`config.mk`:
```
export PLATFORM = ihp-sg13g2
export DESIGN_NAME = logic_expr_pipe
export DESIGN_NICKNAME = d
export VERILOG_FILES = /design/src/rtl/logic_expr_pkg.sv /design/src/rtl/logic_expr_core.sv /design/src/rtl/logic_expr_pipe.sv
export SDC_FILE = /design/constraint.sdc
export NUM_CORES = 1
export LEC_CHECK = 0
export BUFFER_PORTS_ARGS = -buffer_cell sg13g2_buf_2
export CAP_MARGIN = 20
export CORE_ASPECT_RATIO = 1.4
export CORE_MARGIN = 20
export CORE_UTILIZATION = 55
export CTS_CLUSTER_SIZE = 6
export DETAILED_ROUTE_END_ITERATION = 16
export HOLD_SLACK_MARGIN = 0.12
export PLACE_DENSITY = 0.8
export SYNTH_ARGS = -nofsm -noshare
export SYNTH_HDL_FRONTEND = slang
export SYNTH_SLANG_ARGS = --single-unit
```
`constraint.sdc`:
```
create_clock -name clk -period 1.46 [get_ports clk]
set_input_delay 0.073 -clock clk [delete_from_list [all_inputs] [get_ports clk]]
set_output_delay 0.073 -clock clk [all_outputs]
set_load 0.05 [all_outputs]
```
`src/rtl/logic_expr_pkg.sv`:
```
// Shared definitions for the logic expression pipeline.
//   sel_t      : result select code driving the y multiplexer
//   WIDTH_DEF  : default operand/result width
//   CNT_W_DEF  : default width of the output transaction counter
package logic_expr_pkg;

  typedef enum logic [1:0] {
    SEL_S1  = 2'b00,
    SEL_S2  = 2'b01,
    SEL_S3  = 2'b10,
    SEL_XOR = 2'b11
  } sel_t;

  localparam int WIDTH_DEF = 8;
  localparam int CNT_W_DEF = 16;

endpackage : logic_expr_pkg

```
`src/rtl/logic_expr_core.sv`:
```
// Purely combinational bitwise expression core.
// Ports:
//   a, b, c, d : operand vectors (WIDTH bits)
//   sel        : chooses which result drives y
//   s1, s2, s3 : bitwise expression results
//   y          : selected result (s1, s2, s3 or their XOR)
module logic_expr_core
  import logic_expr_pkg::*;
#(
  parameter int WIDTH = WIDTH_DEF
) (
  input  logic [WIDTH-1:0] a,
  input  logic [WIDTH-1:0] b,
  input  logic [WIDTH-1:0] c,
  input  logic [WIDTH-1:0] d,
  input  sel_t             sel,
  output logic [WIDTH-1:0] s1,
  output logic [WIDTH-1:0] s2,
  output logic [WIDTH-1:0] s3,
  output logic [WIDTH-1:0] y
);

  assign s1 = a & ~b;
  assign s2 = (a & b) | (c & d);
  assign s3 = (a & ~b) | ~(c & (a | d));

  always_comb begin
    y = s1;
    case (sel)
      SEL_S1:  y = s1;
      SEL_S2:  y = s2;
      SEL_S3:  y = s3;
      SEL_XOR: y = s1 ^ s2 ^ s3;
      default: y = s1;
    endcase
  end

endmodule : logic_expr_core

```
`src/rtl/logic_expr_pipe.sv`:
```
// Two-stage valid/ready pipeline around logic_expr_core.
// Stage 1 captures s1..s3 and y; stage 2 holds that data plus the popcount
// of y. Each stage advances when it is empty or the stage after it drains.
// Ports:
//   clk, rst_n            : clock, synchronous active-low reset
//   in_valid / in_ready   : input handshake (in_ready is 0 during reset)
//   a, b, c, d, sel       : operands and result select
//   out_valid / out_ready : output handshake
//   s1, s2, s3, y, pop    : registered results, pop = ones count of y
//   txn_count             : number of completed output handshakes (wraps)
module logic_expr_pipe
  import logic_expr_pkg::*;
#(
  parameter int WIDTH = WIDTH_DEF,
  parameter int CNT_W = CNT_W_DEF,
  localparam int PW   = $clog2(WIDTH + 1)
) (
  input  logic             clk,
  input  logic             rst_n,
  input  logic             in_valid,
  output logic             in_ready,
  input  logic [WIDTH-1:0] a,
  input  logic [WIDTH-1:0] b,
  input  logic [WIDTH-1:0] c,
  input  logic [WIDTH-1:0] d,
  input  sel_t             sel,
  output logic             out_valid,
  input  logic             out_ready,
  output logic [WIDTH-1:0] s1,
  output logic [WIDTH-1:0] s2,
  output logic [WIDTH-1:0] s3,
  output logic [WIDTH-1:0] y,
  output logic [PW-1:0]    pop,
  output logic [CNT_W-1:0] txn_count
);

  logic [WIDTH-1:0] s1_d, s2_d, s3_d, y_d;
  logic [WIDTH-1:0] s1_1_q, s2_1_q, s3_1_q, y_1_q;
  logic [WIDTH-1:0] s1_2_q, s2_2_q, s3_2_q, y_2_q;
  logic [PW-1:0]    pop_d, pop_q;
  logic [CNT_W-1:0] txn_d, txn_q;
  logic             v1_q, v2_q;
  logic             adv1, adv2;

  logic_expr_core #(.WIDTH(WIDTH)) u_core (
    .a   (a),
    .b   (b),
    .c   (c),
    .d   (d),
    .sel (sel),
    .s1  (s1_d),
    .s2  (s2_d),
    .s3  (s3_d),
    .y   (y_d)
  );

  assign adv2     = !v2_q || out_ready;
  assign adv1     = !v1_q || adv2;
  // Gate with rst_n so nothing appears accepted while reset is held.
  assign in_ready = rst_n && adv1;

  always_comb begin
    pop_d = '0;
    for (int i = 0; i < WIDTH; i++) begin
      pop_d = pop_d + PW'(y_1_q[i]);
    end
  end

  assign txn_d = txn_q + CNT_W'(1);

  always_ff @(posedge clk) begin
    if (!rst_n) begin
      v1_q   <= 1'b0;
      v2_q   <= 1'b0;
      s1_1_q <= '0;
      s2_1_q <= '0;
      s3_1_q <= '0;
      y_1_q  <= '0;
      s1_2_q <= '0;
      s2_2_q <= '0;
      s3_2_q <= '0;
      y_2_q  <= '0;
      pop_q  <= '0;
      txn_q  <= '0;
    end else begin
      if (adv1) begin
        v1_q <= in_valid;
        // Data only loads on a real transfer; otherwise it simply holds.
        if (in_valid) begin
          s1_1_q <= s1_d;
          s2_1_q <= s2_d;
          s3_1_q <= s3_d;
          y_1_q  <= y_d;
        end
      end
      if (adv2) begin
        v2_q <= v1_q;
        if (v1_q) begin
          s1_2_q <= s1_1_q;
          s2_2_q <= s2_1_q;
          s3_2_q <= s3_1_q;
          y_2_q  <= y_1_q;
          pop_q  <= pop_d;
        end
      end
      if (v2_q && out_ready) begin
        txn_q <= txn_d;
      end
    end
  end

  assign out_valid = v2_q;
  assign s1        = s1_2_q;
  assign s2        = s2_2_q;
  assign s3        = s3_2_q;
  assign y         = y_2_q;
  assign pop       = pop_q;
  assign txn_count = txn_q;

endmodule : logic_expr_pipe

```
; ---- Word-level counts from Yosys, hierarchy flattened
; Index checks and enable logic that the tools add are counted.
[totals]
wordCells = 44
out_inout_bits = 54
ff_bits = 86
[op_classes]
eq_ne = 3
mux = 1
bitwise = 11
add_sub_neg = 8
n_reduce_logical = 9
[ops]
columns = operator, count
row1 = $and 8x8->8, 4
row2 = $pmux 8 s4, 1
row3 = $or 8x8->8, 3
row4 = $add 16x1->16 const B, 1
row5 = $add 4x1->4, 4
row6 = $not 8->8, 2
row7 = $xor 8x8->8, 2
row8 = $add 3x1->4, 1
row9 = $eq 2x2->1 const B, 2
row10 = $reduce_and 2->1, 2
row11 = $add 2x1->3, 1
row12 = $add 1x1->2, 1
row13 = $eq 2x1->1 const B, 1
row14 = $logic_and 1x1->1, 2
row15 = $logic_not 1->1, 2
row16 = $logic_not 2->1, 1
row17 = $logic_or 1x1->1, 2

; ---- Depth between registers and ports, before layout
[depth]
word_depth = 7
ltp_mapped = 9

; ---- Hierarchy
; A second synthesis with hierarchy kept.
[unflattened]
cells_unflattened = 557
hier_area_um2 = 8601.7
[by_module_without_submodules]
columns = module, cells_each, area_per_inst_um2, instances
row1 = logic_expr_pipe, 423, 7177.7, 1
row2 = logic_expr_core, 134, 1424.0, 1

; ---- Worst setup path after synthesis
; No wires, ideal clock.
[synth_path]
kind = reg2reg
start = register txn_q[0], in the netlist txn_count[0]
end = register txn_q[15], in the netlist txn_count[15]
path_buffers = 2
path_stages_with_launch = 9
period_less_slack_ns = 1.497
arrival_ns = 1.371
setup_slack_ns = -0.037
cell_sequence = dfrbpq_1 -> nand4_1 -> buf_2 -> nor4_2 -> and3_1 -> buf_2 -> nand3_1 -> or3_1 -> a21oi_1
[synth_between]
elab_chain_cells = 1
[synth_rtl]
columns = item, line_no
row1 = start: declaration, logic_expr_pipe.sv:41  ; logic [CNT_W-1:0] txn_d, txn_q;
row2 = start signal: assignment, logic_expr_pipe.sv:107  ; txn_q <= txn_d;
row3 = $add 16x1->16, logic_expr_pipe.sv:69  ; assign txn_d = txn_q + CNT_W'(1);
; Every way passes these cells.
; A chain may end at the register's enable or synchronous reset.

; ---- Worst setup path in the final report
[layout_path]
start = input port rst_n
end = register s2_1_q[2]
[layout_lines]
columns = item, line_no
row1 = start: declaration, logic_expr_pipe.sv:19  ; input logic rst_n,
row2 = end signal: assignment, logic_expr_pipe.sv:76  ; s2_1_q <= '0;
row3 = end signal: assignment, logic_expr_pipe.sv:91  ; s2_1_q <= s2_d;
row4 = end: declaration, logic_expr_pipe.sv:38  ; logic [WIDTH-1:0] s1_1_q, s2_1_q, s3_1_q, y_1_q;
; No word-level cell between the ends.

==> flow_metrics.tcl <==
set metrics [dict create \
    status "finished, violations left" \
    violations "fanout limit" \
    crit_path_cell_trace "dlygate4sd3_1 -> buf_2 -> inv_1 -> buf_1 -> buf_1 -> nor3_1 -> dlygate4sd3_1" \
    critPathKind "primary input to flip-flop" \
    grt_pass1_wl_mm 28.85 \
    grt.overflow.total 0 \
    path_delay_family "buffers and inverters" \
    crit_path_end "s2_1_q[2]" \
    ant_nets 0 \
    final_area_um2 11210 \
    instances_no_fill 772 \
    timing.fmax_ghz 0.7063 \
    r2r_end "s2_1_q[2]" \
    cts_sinks 86 \
    die_h_um 185.5 \
    grt_use_total_pct 9.769 \
    dpl_worst_slack_ps 74.47 \
    critical_path_depth 7 \
    viasPerCell 5.798 \
    tritoncts "built" \
    first_pass_iters 4 \
    fill_cells 611 \
    drv_fanout 1 \
    wl_per_cell_um 24.18 \
    cts-root-buf "buf_8" \
    r2r_start "out_valid" \
    max_stage_delay_ps 390 \
    synth_cells 525 \
    crit_required_ps 1650 \
    reg2reg_slack_ps 60 \
    max-slew-margin-rel_pct 88.91 \
    cts_made_buffers 17 \
    drc 0 \
    vias 4476 \
    worst-slew-pin-transition_ps 278.1 \
    dp_hpwl_mm 13.72 \
    seq_area_frac_synth_pct 50.69 \
    hold_viol_final 0 \
    grt_max_degree 17 \
    diodes 0 \
    drt-initial-drc-count 270 \
    p_per_area_nw_per_um2 573.7 \
    initial_core_util_pct 57.32 \
    multi_input_area_um2 3509 \
    fin_nets 797 \
    wirelength_mm 18.67 \
    vdd_drop_max_mv 6.554 \
    worst_hold_path_type "primary input to flip-flop" \
    grt_pass1_vias 4312 \
    synth_cell_types 30 \
    clk_pin_slew_worst_paths_ps 30 \
    power.leakage_nw 286.0 \
    slew_viol_final 0 \
    place_congestion 0.5749 \
    placedInstanceArea_um2 9720 \
    crit_arrival_ps 1600 \
    period_minus_slack_ps 1416 \
    clock_skew_ps 13.79 \
    cts_max_level 4 \
    syn_area_um2 8312 \
    worstSetupStartpoint "rst_n" \
    portBuffers 91 \
    tap-cell-count 0 \
    end_kind "flip-flop" \
    rows 37 \
    cp-start-kind "primary input" \
    path_buf_inv 6 \
    place_inst 698 \
    antenna_found_initial 0 \
    layout-drive-gt1-share_pct 16.84 \
    r2r.worst_path.cells 7 \
    slowest_stage "dlygate4sd3_1" \
    io_pins 92 \
    die_w_um 143.9 \
    core_area_um2 14500 \
    avgSynthCellArea_um2 15.83 \
    cp_max_fo 8 \
    ys_ff_latch 86 \
    yosys_warnings 1 \
    finalSetupViolations 0 \
    areaGrowthSynthToFinish_pct 34.88 \
    period_share_pct 96.98 \
    max_cap_viol_count 0 \
    register_area_um2 4222 \
    cts_buffer_depth 2 \
    insertion_delay_ps 300 \
    design.die.area_um2 26690 \
    worst_slack_ps 44.10 \
]
Yosys cell counts:
| master | number | area [um2] |
|---|---|---|
| a21oi_1 | 86 | 780.2 |
| dfrbpq_1 | 86 | 4213 |
| nand2_1 | 80 | 580.6 |
| nor3_1 | 44 | 399.2 |
| nor2_1 | 35 | 254.0 |
| buf_1 | 31 | 225.0 |
| inv_1 | 27 | 147.0 |
| a221oi_1 | 21 | 304.8 |
| o21ai_1 | 17 | 154.2 |
| nand3_1 | 15 | 136.1 |
| xnor2_1 | 14 | 203.2 |
| xor2_1 | 10 | 145.2 |
| buf_2 | 8 | 72.58 |
| mux2_1 | 8 | 145.2 |
| a21o_1 | 7 | 88.91 |
| nand4_1 | 7 | 76.20 |
| buf_4 | 5 | 72.58 |
| nand2b_1 | 4 | 36.29 |
| a22oi_1 | 3 | 32.55 |
| buf_8 | 3 | 70.76 |
| or3_1 | 3 | 38.10 |
| and3_1 | 2 | 25.40 |
| nor2b_1 | 2 | 18.14 |
| and4_1 | 1 | 14.52 |
| and4_2 | 1 | 16.33 |
| nand3b_1 | 1 | 12.70 |
| nor4_2 | 1 | 21.77 |
| or2_1 | 1 | 9.072 |
| or2_2 | 1 | 10.89 |
| tiehi | 1 | 7.258 |
tightest hold or removal path, stage by stage:
cell and delay [ps]:
buf_2 60, buf_1 160, inv_1 60, a21oi_1 60
stage by stage:
step / setup TNS, ps / utilization (%) / hold slack (ps) / total power, mW
final: 0 / 77.31 / 150.7 / 6.432
after global routing: -18.32 / 77.31 / 123.1 / 6.630
after CTS: 0 / 76.99 / 132.3 / 6.427
after detailed placement: 0 / 67.03 / 285.9 / 3.909
after global placement: 0 / 67.03 / 278.6 / 3.887
after floorplan: 0 / - / 157.6 / 3.747
layout make-up:
type | count | share of cell area (%)
multi-input combinational | 364 | 31.30
timing repair buffer | 177 | 16.67
clock inverter | 10 | 0.4855
tie | 86 | 5.567
clock buffer | 22 | 7.008
sequential | 86 | 37.66
inverter | 27 | 1.311
flip-flops by register name, indices dropped and copies added (netlist names):
signal / count
txn_count: 16
s1: 8
s1_1_q: 8
s2: 8
s2_1_q: 8
s3: 8
s3_1_q: 8
y: 8
y_1_q: 8
pop: 4
out_valid: 1
v1_q: 1
how the worst min path moves through the flow:
stage	startpoint	to	slack [ps]	cells after the start
floorplan	rst_n	out_valid	160	2
global route	in_valid	s1_1_q[4]	120	4
global placement	s2_1_q[3]	s2[3]	280	2
finish	in_valid	v1_q	150	4
CTS	in_valid	s1_1_q[2]	130	4
detailed placement	s2_1_q[3]	s2[3]	290	2
per-layer routing:
layer	wire [um]	share of wire [%]	global-route usage, %
Metal2	10560	57	26.94
Metal3	7220	39	13.21
Metal4	854	4.6	0.4309
Metal5	35	0.19	0
cell usage in the layout (no fill, tap or decap), types with 16 or more instances in the layout:
cell	instances
dlygate4sd3_1	37
nor3_1	44
dfrbpq_1	81
o21ai_1	17
a21oi_1	86
a221oi_1	21
nand2_1	80
buf_2	97
buf_16	16
tiehi	86
nor2_1	35
inv_1	37
buf_1	43
power by group:
group          switching [mW]  internal [mW]
combinational           0.366          0.261
clock                   0.754           1.70
sequential             0.0490           3.30
total                    1.17           5.26
logic make-up (layout without fill, tap and decap cells):
kind of cell,count (synthesis),in the layout,share of synthesized area [%]
other,1,86,0.08732
AO/OA/AOI/OAI,134,134,16.37
XOR/XNOR,24,24,4.191
flip-flops,86,86,50.69
multiplexers,8,8,1.746
AND/OR/NAND/NOR,198,198,19.84
buffers and inverters,74,236,7.073
timing repair:
action	in CTS	in global routing
endpoints found under the setup margin	0	5
hold buffers	37	0
endpoints found under the hold margin	33	0
setup buffers	0	5
resized for setup	0	6
(Power assumes the default switching activity.)
